`config.mk`:
```
export PLATFORM = ihp-sg13g2
export DESIGN_NAME = lap_pointer_reader
export DESIGN_NICKNAME = d
export VERILOG_FILES = /design/src/rtl/lap_pointer_reader.sv
export SDC_FILE = /design/constraint.sdc
export NUM_CORES = 1
export LEC_CHECK = 0
export BUFFER_PORTS_ARGS = -buffer_cell sg13g2_buf_2
export CORE_AREA = 30 30 93 96
export DETAILED_ROUTE_END_ITERATION = 10
export DIE_AREA = 0 0 123 126
export GPL_TIMING_DRIVEN = 0
export REMOVE_ABC_BUFFERS = 1
export SETUP_SLACK_MARGIN = 0.1
export SLEW_MARGIN = 30
export SYNTH_ARGS = -nofsm -noshare
export SYNTH_HDL_FRONTEND = slang
export SYNTH_SLANG_ARGS = --single-unit
```
`constraint.sdc`:
```
create_clock -name clock -period 1.1 [get_ports clock]
set_input_delay 0.055 -clock clock [delete_from_list [all_inputs] [get_ports clock]]
set_output_delay 0.055 -clock clock [all_outputs]
set_load 0.05 [all_outputs]
```
`src/rtl/lap_pointer_reader.sv`:
```
// lap_pointer_reader: consumer-side pointer of a circular buffer whose
// producer is a lap-bit wrapping counter. Pointers are {lap, index}. The
// lap bit separates the "same position, nothing stored" case from the
// "same position, completely full" case.
module lap_pointer_reader #(
    parameter int RANGE       = 4,
    parameter int INDEX_WIDTH = $clog2(RANGE),
    parameter int WIDTH       = INDEX_WIDTH + 1,
    parameter int LEVEL_WIDTH = $clog2(RANGE + 1)
) (
    input  logic                   clock,
    input  logic                   reset,
    input  logic [WIDTH-1:0]       write_pointer,
    input  logic                   read_enable,
    input  logic                   flush,
    output logic [WIDTH-1:0]       read_pointer,
    output logic [INDEX_WIDTH-1:0] read_index,
    output logic                   empty,
    output logic                   full,
    output logic [LEVEL_WIDTH-1:0] level,
    output logic                   wrapped,
    output logic                   underflow
);

    // One extra bit of headroom so that the different-lap sum
    // RANGE - r_idx + w_idx is formed without overflow.
    localparam int                     SPAN_WIDTH = LEVEL_WIDTH + 1;
    localparam logic [INDEX_WIDTH-1:0] LAST_INDEX = INDEX_WIDTH'(RANGE - 1);
    localparam logic [SPAN_WIDTH-1:0]  RANGE_SPAN = SPAN_WIDTH'(RANGE);

    logic [WIDTH-1:0]       read_pointer_r;
    logic                   wrapped_r;
    logic                   underflow_r;

    logic [WIDTH-1:0]       read_pointer_next_s;
    logic                   wrapped_next_s;
    logic                   underflow_next_s;

    logic                   read_lap_s;
    logic                   write_lap_s;
    logic [INDEX_WIDTH-1:0] read_index_s;
    logic [INDEX_WIDTH-1:0] write_index_s;
    logic                   empty_s;
    logic                   full_s;
    logic [SPAN_WIDTH-1:0]  span_s;
    logic                   pop_s;
    logic                   last_s;

    // Occupancy status: pure function of the current read and write pointers.
    always_comb begin
        read_lap_s    = read_pointer_r[WIDTH-1];
        write_lap_s   = write_pointer[WIDTH-1];
        read_index_s  = read_pointer_r[INDEX_WIDTH-1:0];
        write_index_s = write_pointer[INDEX_WIDTH-1:0];
        empty_s       = (read_pointer_r == write_pointer);
        full_s        = (read_index_s == write_index_s) && (read_lap_s != write_lap_s);
        if (read_lap_s == write_lap_s) begin
            span_s = SPAN_WIDTH'(write_index_s) - SPAN_WIDTH'(read_index_s);
        end else begin
            span_s = RANGE_SPAN - SPAN_WIDTH'(read_index_s) + SPAN_WIDTH'(write_index_s);
        end
    end

    // Next read pointer and pulse values; flush overrides any pop request.
    always_comb begin
        pop_s               = read_enable && !empty_s && !flush;
        last_s              = (read_index_s == LAST_INDEX);
        read_pointer_next_s = read_pointer_r;
        wrapped_next_s      = 1'b0;
        underflow_next_s    = 1'b0;
        if (flush) begin
            read_pointer_next_s = write_pointer;
        end else if (pop_s) begin
            if (last_s) begin
                // Index RANGE-1 wraps to 0 and the lap bit flips, even when
                // RANGE is not a power of two.
                read_pointer_next_s = {~read_lap_s, {INDEX_WIDTH{1'b0}}};
                wrapped_next_s      = 1'b1;
            end else begin
                read_pointer_next_s = {read_lap_s, read_index_s + INDEX_WIDTH'(1'b1)};
            end
        end else if (read_enable) begin
            // Only reachable when empty: the pop is refused and flagged.
            underflow_next_s = 1'b1;
        end else begin
            read_pointer_next_s = read_pointer_r;
        end
    end

    // State registers: read pointer and the two single-cycle pulses.
    always_ff @(posedge clock or posedge reset) begin
        if (reset) begin
            read_pointer_r <= {WIDTH{1'b0}};
            wrapped_r      <= 1'b0;
            underflow_r    <= 1'b0;
        end else begin
            read_pointer_r <= read_pointer_next_s;
            wrapped_r      <= wrapped_next_s;
            underflow_r    <= underflow_next_s;
        end
    end

    // Output drive: registered pointer/pulses plus combinational status.
    always_comb begin
        read_pointer = read_pointer_r;
        read_index   = read_pointer_r[INDEX_WIDTH-1:0];
        wrapped      = wrapped_r;
        underflow    = underflow_r;
        empty        = empty_s;
        full         = full_s;
        level        = LEVEL_WIDTH'(span_s);
    end

endmodule

```
# [Word level (Yosys, flattened, before mapping)]
# Index checks and enable logic that the tools add are counted.
[totals] out_inout_bits=12 inputBits=7 reg_bits=5
[op_classes] add_sub_neg=4 n_mux=10 eq_ne=5 n_reduce_logical=8 n_bitwise=1
[ops] op="3-bit 2-to-1 mux" count=4
[ops] op="1-bit 2-to-1 mux" count=6
[ops] op="2-bit nonzero test" count=2
[ops] op="3-bit by 2-bit adder with 3-bit output" count=1
[ops] op="3-bit == test" count=1
[ops] op="1-bit logical AND" count=3
[ops] op="2-bit by 2-bit subtractor with 3-bit output" count=1
[ops] op="3-bit by 2-bit subtractor with 3-bit output, first input constant" count=1
[ops] op="2-bit by 1-bit adder with 2-bit output, second input constant" count=1
[ops] op="2-bit == test" count=1
[ops] op="2-bit == test, second input constant" count=1
[ops] op="1-bit logical NOT" count=2
[ops] op="2-bit AND reduction" count=1
[ops] op="1-bit == test" count=1
[ops] op="1-bit inequality test" count=1
[ops] op="1-bit NOT" count=1

# [Depth between registers and ports, before layout]
# Gate-level depths: netlist (run 1).
[depth] depth_word=6 mapped_depth=5 depth_no_buf=4

# [Worst setup path after synthesis (run 1)]
# No wires, ideal clock.
[synth_timing] path_type="reg-to-output" startpoint="register read_pointer_r[0], in the netlist read_pointer[0]" endpoint="output level[2]" n_path_buf=0 path_slack_ns=0.012 path_stages_with_launch=5 t_arrival_ns=1.033 required_time_ns=1.045 path_cell_list="dfrbpq_1 nand2b_1 o21ai_1 nand2_1 xnor2_1"
[synth_via] elab_chain_cells=3
[synth_lines] item="from (decl)" line_no="31" source="logic [WIDTH-1:0] read_pointer_r;"
[synth_lines] item="from (signal assigned)" line_no="93" source="read_pointer_r <= {WIDTH{1'b0}};"
[synth_lines] item="from (signal assigned)" line_no="97" source="read_pointer_r <= read_pointer_next_s;"
[synth_lines] item="3-bit by 2-bit subtractor with 3-bit output" line_no="60" source="span_s = RANGE_SPAN - SPAN_WIDTH'(read_index_s) + SPAN_WIDTH'(write_index_s);"
[synth_lines] item="3-bit by 2-bit adder with 3-bit output" line_no="60"
[synth_lines] item="3-bit 2-to-1 mux (*)" line_no="57" source="if (read_lap_s == write_lap_s) begin"
[synth_lines] item="to (decl)" line_no="20" source="output logic [LEVEL_WIDTH-1:0] level,"
# Mark *: on every way between the ends. The rest lies on a longest branch, timed or not.

# [Worst setup path in the final report (run 1)]
[layout_timing] startpoint="register read_pointer_r[2], in the netlist read_pointer[2]" endpoint="output empty"
[layout_via] elab_chain_cells=1
[layout_lines] item="3-bit == test" line_no="55" source="empty_s = (read_pointer_r == write_pointer);"
[layout_lines] item="to (decl)" line_no="18" source="output logic empty,"
# Every way passes these cells.

==> flow_metrics.env, run 1 <==
export IMPL_outcome="finished clean"
export IMPL_hp_class="primary input to register"
export IMPL_syn_inst=45
export IMPL_ys_seq_area_frac=0.3782
export IMPL_worst_setup_path_start_kind="register"
export IMPL_cts_made_buffers=3
export IMPL_synth_seq_cells=5
export IMPL_drc=0
export IMPL_grt_pass1_vias=367
export IMPL_worstPathArrival_ps=860
export IMPL_fin_area_sq_um=863.7
export IMPL_clkPwrFrac=0.159
export IMPL_fanout_violations=0
export IMPL_diodes=0
export IMPL_switching_share=0.3645
export IMPL_vdd_drop_max_uv=3394
export IMPL_fillCellCount=295
export IMPL_powerDensity_nw_per_um2=755.9
export IMPL_antenna_found_initial=0
export IMPL_period_share=0.8337
export IMPL_hold_violations=0
export IMPL_cts_hold_buf=0
export IMPL_post_drt_wl_per_cell_microns=25.56
export IMPL_clock_root_buffer="buf_2"
export IMPL_setup_viol=0
export IMPL_fmax_mhz=1090
export IMPL_final_nets=76
export IMPL_grt_pass1_wl_microns=2484
export IMPL_period_minus_slack_ps=917.1
export IMPL_seqPwrFrac=0.432
export IMPL_power_frac_comb=0.409
export IMPL_die_x_microns=123
export IMPL_synth_distinct_cells=17
export IMPL_first_pass_iters=3
export IMPL_fp_dieArea_sq_um=15500
export IMPL_start_util=0.1615
export IMPL_skew_ps=2.727
export IMPL_clk_latency_ps=140
export IMPL_worst_slew_pin_slew_ps=147.8
export IMPL_portBuffers=18
export IMPL_intPower_w=0.0004147
export IMPL_cts_tree="built"
export IMPL_gp_congestion=0.5100
export IMPL_fin_cells=68
export IMPL_slew_viol_final=0
export IMPL_antenna_left=0
export IMPL_track_usage=0.01579
export IMPL_placedInstanceArea_sq_um=778.4
export IMPL_dp_hpwl_microns=1435
export IMPL_crit_type="register to primary output"
export IMPL_cp_max_fo=8
export IMPL_dr_total_vias=348
export IMPL_die_h_microns=126
export IMPL_end_kind="primary output"
export IMPL_areaGrowthSynthToFinish_pct=33.33
export IMPL_grt_max_degree=9
export IMPL_clock_path_buffers=2
export IMPL_synthesis_area_sq_um=647.7
export IMPL_path_clk_slew_ps=40
export IMPL_drt_iter0_drc=25
export IMPL_synth_area_per_cell_sq_um=14.39
export IMPL_ioPinCount=19
export IMPL_design_core_area_sq_um=4010
export IMPL_synth_warnings=1
export IMPL_clock_tree_htree_level_count=1
export IMPL_power_switching_w=0.0002380
export IMPL_layout_drive_gt1_share=0.3676
export IMPL_nWellTaps=0
export IMPL_cap_violations=0
export IMPL_grt_overflow_total=0
export IMPL_finalWirelength_microns=1738
export IMPL_crit_required_ps=1040
export IMPL_floorplan_rows=17
export IMPL_post_place_cells=61
export IMPL_vias_per_cell=5.118
export IMPL_clock_sinks=5
export IMPL_power_leakage_nw=199.1
export IMPL_rsz0062_at_grt="no"
export IMPL_relSlewSlack=0.9411
[cell usage after synthesis, drive strengths merged]
cell type / count / area [sq um]
nor2b: 2 / 18.14
nor4: 1 / 10.89
nand2: 6 / 43.55
inv: 4 / 21.77
nand3: 4 / 36.29
nand2b: 1 / 9.072
o21ai: 4 / 36.29
buf: 4 / 47.17
and2: 1 / 9.072
xnor2: 4 / 58.06
or4: 3 / 43.55
and3: 2 / 25.40
dfrbpq: 5 / 244.9
nor2: 2 / 14.52
xor2: 2 / 29.03
[cell families after synthesis]
family                    Yosys count  synth area share
and+or+nand+nor                    22            0.3249
buffers and inverters               8            0.1064
xor gates and xnor gates            6            0.1345
DFF                                 5            0.3782
AOI/OAI and AO/OA                   4           0.05602
[per-stage QoR]
stage	util	power (W)	TNS (ps)	setup slack (ps)	hold WS, ps
6_report	0.2154	0.0006529	0	182.9	111.8
5_1_grt	0.2154	0.0006888	0	111.4	110.8
4_1_cts	0.2086	0.0006503	0	106.7	113.3
3_5_place_dp	0.1941	0.0005337	0	29.01	268.5
3_3_place_gp	0.1905	0.0005288	0	117.3	261.5
2_1_floorplan	-	0.0004512	-1520	-310.1	116.4
[layout by cell type, fill, tap and decap left out, types with 2 or more instances in the layout]
cell type,count
nor2b_1,2
and3_1,2
xor2_1,2
nor2_1,2
buf_2,20
dfrbpq_1,3
o21ai_1,4
or4_1,3
inv_1,5
dfrbpq_2,2
nand3_1,4
buf_1,4
nand2_1,6
xnor2_1,4
[worst paths after layout]
path,start,end,slack [ps],cells past startpoint
setup / recovery,read_pointer[2],empty,180,4
setup reg to reg,read_pointer[2],read_pointer[1],190,5
max in group asynchronous,reset,underflow,880,2
hold / removal,write_pointer[0],read_pointer[0],110,3
min in group asynchronous,reset,read_pointer[0],200,2
hold reg to reg,read_pointer[1],wrapped,370,2
[power groups by stage]
stage | combinational [W] | sequential, W | clock (W)
6_report | 0.000267 | 0.000282 | 0.000104
3_3_place_gp | 0.000246 | 0.000283 | 0
3_5_place_dp | 0.000249 | 0.000284 | 0
5_1_grt | 0.000286 | 0.000284 | 0.000118
4_1_cts | 0.000259 | 0.000284 | 0.000107
2_1_floorplan | 0.000126 | 0.000325 | 0
[critical path, stage by stage (launching register included)]
cell and delay (ps):
dfrbpq_1 240, xnor2_1 120, and3_1 140, buf_4 120, buf_8 100
[registers in the layout, summed over array words and instances (netlist names)]
register      cells
read_pointer      3
underflow         1
wrapped           1
[repair_timing]
action | 4_1_cts | 5_1_grt
gates resized for setup | 4 | 3
pin swaps | 2 | 1
setup buffers | 2 | 1
setup endpoints to repair | 5 | 2
[routing by layer]
layer | GRT usage | wire length, microns
Metal5 | 0 | 0
Metal4 | 0 | 0
Metal3 | 0.02724 | 818
Metal2 | 0.03705 | 919
[layout make-up]
cell class / instances / area, sq um / share of cell area
clock buffers: 3 / 27.22 / 0.03151
clock inverters: 1 / 5.443 / 0.006303
inverters: 4 / 21.77 / 0.02521
multi-input cells: 32 / 339.3 / 0.3929
flip-flops and latches: 5 / 248.6 / 0.2878
repair buffers: 23 / 221.4 / 0.2563
Power figures use the tool's default switching activity.
==> inputs of run 2 (changes only) <==
Clock period 1.1 ns to 0.9 ns, I/O delays scaled along.
==> run 2 against run 1 <==
The flow now finishes with violations (negative setup slack). Setup slack got worse by 190 ps. Via count rose by 5.7%. First-iteration DRC count is 64% lower. Core utilization is 3.0 points higher. Global-route usage grew 0.10 points. Cell count grew 8.8%. Wire length increased by 6.3%. Clock power rose by 23%. Critical endpoint is now level[2]. Largest cell class unchanged.
==> flow_metrics.env, run 2 (synthesis results as in run 1) <==
export IMPL_die_x_microns=123
export IMPL_crit_buf_inv=1
export IMPL_clock_path_buffers=2
export IMPL_path_delay_family="flip-flops"
export IMPL_outcome="finished, violations left"
export IMPL_first_pass_iters=3
export IMPL_cap_violations=0
export IMPL_setup_ws_ps=-10.10
export IMPL_slew_viol_final=0
export IMPL_fmax_mhz=1099
export IMPL_reg2reg_from="read_pointer[1]"
export IMPL_finalWirelength_microns=1847
export IMPL_period_share=1.011
export IMPL_post_drt_wl_per_cell_microns=24.96
export IMPL_path_clk_slew_ps=40
export IMPL_drc=0
export IMPL_worst_slew_pin_slew_ps=147.3
export IMPL_vias_per_cell=4.973
export IMPL_fin_cells=74
export IMPL_grt_max_degree=9
export IMPL_r2r_end="read_pointer[2]"
export IMPL_grtUsagemetal3=0.02837
export IMPL_placedInstanceArea_sq_um=778.4
export IMPL_setup_viol=1
export IMPL_clock_tree_htree_level_count=1
export IMPL_cp_cell_sequence="nand2b_1, o21ai_1, nand2_2, xnor2_1, buf_8"
export IMPL_clock_root_buffer="buf_2"
export IMPL_end_kind="primary output"
export IMPL_worst_setup_path_start_kind="register"
export IMPL_clk_latency_ps=140
export IMPL_gp_congestion=0.5100
export IMPL_clkPwrFrac=0.145
export IMPL_cpMaxStageDelayCell="dfrbpq_2"
export IMPL_antenna_found_initial=0
export IMPL_cts_made_buffers=3
export IMPL_cp_max_fo=3
export IMPL_portBuffers=18
export IMPL_max_stage_delay_ps=200
export IMPL_grt_busiest_layer="Metal2"
export IMPL_grt_overflow_total=0
export IMPL_powerDensity_nw_per_um2=894.3
export IMPL_fin_tns_setup_ps=-10.10
export IMPL_cts_hold_buf=0
export IMPL_grt_metal4_usage=0
export IMPL_vdd_drop_max_uv=4071
export IMPL_grt_pass1_vias=417
export IMPL_seqPwrFrac=0.388
export IMPL_r2r_cells=5
export IMPL_skew_ps=2.705
export IMPL_power_frac_comb=0.467
export IMPL_grt_pass1_wl_microns=2656
export IMPL_areaGrowthSynthToFinish_pct=51.82
export IMPL_crit_type="register to primary output"
export IMPL_switching_share=0.3507
export IMPL_floorplan_rows=17
export IMPL_clock_sinks=5
export IMPL_die_h_microns=126
export IMPL_fp_dieArea_sq_um=15500
export IMPL_nWellTaps=0
export IMPL_antenna_left=0
export IMPL_most_common_layout_cells="18 x buf_2, 8 x buf_1, 5 x inv_1, 5 x buf_8"
export IMPL_power_leakage_nw=194.4
export IMPL_start_util=0.1615
export IMPL_dp_hpwl_microns=1435
export IMPL_cts_tree="built"
export IMPL_fanout_violations=0
export IMPL_diodes=0
export IMPL_use_metal2=0.04033
export IMPL_power_switching_w=0.0003084
export IMPL_layout_drive_gt1_share=0.4054
export IMPL_drt_iter0_drc=9
export IMPL_violations="negative setup slack"
export IMPL_final_common_cell="buf_2"
export IMPL_relSlewSlack=0.9412
export IMPL_cp_startpoint="read_pointer[0]"
export IMPL_fin_area_sq_um=983.4
export IMPL_hp_class="primary input to register"
export IMPL_rsz0062_at_grt="yes"
export IMPL_holdPathEnd="read_pointer[0]"
export IMPL_period_minus_slack_ps=910.1
export IMPL_holdPathStages=3
export IMPL_design_core_area_sq_um=4010
export IMPL_intPower_w=0.0005708
export IMPL_largest_reg_flops=3
export IMPL_crit_required_ps=850
export IMPL_hold_violations=0
export IMPL_track_usage=0.01682
export IMPL_dr_total_vias=368
export IMPL_ioPinCount=19
export IMPL_r2r_slack_ps=50
export IMPL_post_place_cells=61
export IMPL_final_nets=82
export IMPL_worstPathArrival_ps=870
export IMPL_worstHoldStart="write_pointer[0]"
==> run 2: power groups by stage <==
stage	logic, W	registers [W]	clock network [W]
finish	0.000411	0.000341	0.000128
global route	0.000437	0.000343	0.000147
detailed placement	0.000305	0.000348	0
CTS	0.000394	0.000341	0.000131
floorplan	0.000155	0.000397	0
global placement	0.000300	0.000346	0
==> run 2: repair_timing <==
item	in CTS	in global routing
resized for setup	14	6
setup buffers	9	0
setup endpoints to repair	10	10
pin swaps	11	4
cloned	0	0
==> run 2: routing by layer <==
metal	vias up	wire length, microns
Metal1	209	-
Metal2	159	1014
Metal5	-	0
Metal4	0	0
Metal3	0	832
==> run 2: how the worst max path moves through the flow <==
stage | to | slack [ps] | depth (start not counted)
global route | level[2] | -70 | 5
CTS | level[2] | 20 | 6
floorplan | read_pointer[1] | -510 | 4
finish | level[2] | -10 | 5
detailed placement | read_pointer[1] | -170 | 5
global placement | read_pointer[1] | -80 | 4
==> run 2: worst min-delay path, cell delays in order <==
cell and delay (ps):
buf_2 70, nand2_1 30, nand3_1 60
==> run 2: area by class of cell <==
class	count	area (sq um)
multi-input combinational	32	352.0
timing repair buffer	29	326.6
clock buffer	3	27.22
sequential	5	250.4
fill	288	3026
inverter	4	21.77
clock inverter	1	5.443
==> run 2: metrics by stage <==
| step | setup WS, ps | utilization | hold WS, ps | total power (W) |
|---|---|---|---|---|
| final | -10.10 | 0.2452 | 99.11 | 0.0008795 |
| after global routing | -73.14 | 0.2452 | 97.83 | 0.0009269 |
| after CTS | 21.65 | 0.2367 | 103.3 | 0.0008652 |
| after detailed placement | -171.0 | 0.1941 | 258.5 | 0.0006523 |
| after global placement | -82.65 | 0.1905 | 251.5 | 0.0006463 |
| after floorplan | -510.1 | - | 106.4 | 0.0005514 |
==> inputs of run 3 (changes only) <==
Settings changed: REMOVE_ABC_BUFFERS 1 to unset.
==> run 3 against run 2 <==
The flow still finishes with violations (negative setup slack). Sequential power is essentially flat. Register-to-register slack lost 60 ps. Largest power group unchanged. Largest cell class is now non-clock buffers. Via count is the same.
==> flow_metrics.env, run 3 (synthesis results as in run 1) <==
export IMPL_violations="negative setup slack"
export IMPL_largest_reg_flops=3
export IMPL_track_usage=0.01765
export IMPL_grt_pass1_vias=406
export IMPL_crit_required_ps=920
export IMPL_setup_viol=2
export IMPL_layout_drive_gt1_share=0.4487
export IMPL_slew_viol_final=0
export IMPL_worstPathArrival_ps=930
export IMPL_nWellTaps=0
export IMPL_antenna_left=0
export IMPL_clock_path_buffers=2
export IMPL_post_drt_wl_per_cell_microns=24.72
export IMPL_clock_sinks=5
export IMPL_die_x_microns=123
export IMPL_areaGrowthSynthToFinish_pct=64.71
export IMPL_diodes=0
export IMPL_final_nets=86
export IMPL_worst_setup_path_start_kind="register"
export IMPL_crit_type="register to register"
export IMPL_rsz0062_at_grt="yes"
export IMPL_fmax_mhz=1102
export IMPL_end_kind="register"
export IMPL_hp_class="primary input to register"
export IMPL_synth_nets=52
export IMPL_cts_tree="built"
export IMPL_grtUsagemetal3=0.02949
export IMPL_floorplan_rows=17
export IMPL_cts_hold_buf=0
export IMPL_grt_overflow_total=0
export IMPL_design_core_area_sq_um=4010
export IMPL_dr_total_vias=368
export IMPL_outcome="finished, violations left"
export IMPL_placedInstanceArea_sq_um=841.9
export IMPL_gp_congestion=0.5160
export IMPL_fanout_violations=0
export IMPL_powerDensity_nw_per_um2=867.8
export IMPL_clock_root_buffer="buf_2"
export IMPL_vias_per_cell=4.718
export IMPL_place_ws_ps=-182.4
export IMPL_clock_tree_htree_level_count=1
export IMPL_grt_max_degree=9
export IMPL_first_pass_iters=2
export IMPL_dp_hpwl_microns=1507
export IMPL_skew_ps=1.621
export IMPL_cap_violations=0
export IMPL_cp_max_fo=8
export IMPL_drc=0
export IMPL_grt_busiest_layer="Metal2"
export IMPL_clk_latency_ps=140
export IMPL_period_share=1.008
export IMPL_grt_pass1_wl_microns=2808
export IMPL_fp_dieArea_sq_um=15500
export IMPL_fin_area_sq_um=1067
export IMPL_ioPinCount=19
export IMPL_use_metal2=0.04272
export IMPL_vdd_drop_max_uv=4411
export IMPL_setup_ws_ps=-7.104
export IMPL_most_common_layout_cells="21 x buf_2, 8 x buf_1, 6 x buf_8"
export IMPL_worst_slew_pin_slew_ps=136.7
export IMPL_final_common_cell="buf_2"
export IMPL_path_clk_slew_ps=40
export IMPL_start_util=0.1615
export IMPL_cts_made_buffers=3
export IMPL_power_leakage_nw=190.6
export IMPL_antenna_found_initial=0
export IMPL_period_minus_slack_ps=907.1
export IMPL_grt_metal4_usage=0
export IMPL_drt_iter0_drc=19
export IMPL_finalWirelength_microns=1928
export IMPL_relSlewSlack=0.9455
export IMPL_die_h_microns=126
export IMPL_portBuffers=18
export IMPL_hold_violations=0
-- run 3: final timing paths --
kind	start	to	slack, ps	depth (start not counted)
max in group asynchronous	reset	wrapped	690	2
worst max-delay path	read_pointer[0]	read_pointer[0]	-7	6
worst min register to register	read_pointer[1]	wrapped	350	2
worst min-delay path	flush	wrapped	110	3
worst max register to register	read_pointer[0]	read_pointer[0]	-7	6
min in group asynchronous	reset	read_pointer[0]	190	2
-- run 3: power breakdown --
group | internal, W | switching, W | total [W]
Clock | 0.0000686 | 0.0000549 | 0.000124
Sequential | 0.000329 | 0.0000105 | 0.000340
Combinational | 0.000211 | 0.000252 | 0.000463
Total | 0.000608 | 0.000317 | 0.000926
-- run 3: through the flow --
stage	hold WS, ps	power [W]	util	TNS, ps	instances
after floorplan	172.1	0.0005791	-	-167.5	45
after global placement	264.2	0.0006726	0.2063	0	63
after detailed placement	261.0	0.0006800	0.2100	-651.7	65
after CTS	110.5	0.0009157	0.2597	-3.587	77
after global routing	114.1	0.0009704	0.2661	-280.1	78
final	113.8	0.0009259	0.2661	-13.17	78
-- run 3: layout make-up --
| type | count | area, sq um |
|---|---|---|
| Clock inverter | 1 | 5.443 |
| Inverter | 4 | 23.59 |
| Buffer | 4 | 47.17 |
| Sequential cell | 5 | 250.4 |
| Multi-Input combinational cell | 32 | 352.0 |
| Fill cell | 289 | 2943 |
| Clock buffer | 3 | 27.22 |
| Timing Repair Buffer | 29 | 361.1 |
-- run 3: critical path: stages (launching register included) --
cell	delay [ps]
dfrbpq_2	200
xnor2_1	110
and3_1	110
buf_8	80
buf_16	70
or4_1	160
nand3_1	50
-- run 3: metal layers --
layer,vias to the layer above,wire (microns)
Metal1,215,-
Metal2,153,1039
Metal5,-,0
Metal3,0,889
Metal4,0,0
-- run 3: what timing repair did --
item	in CTS	in global routing
pin swaps	8	6
resized for setup	17	4
cloned	0	0
setup endpoints to repair	8	11
setup buffers	8	1
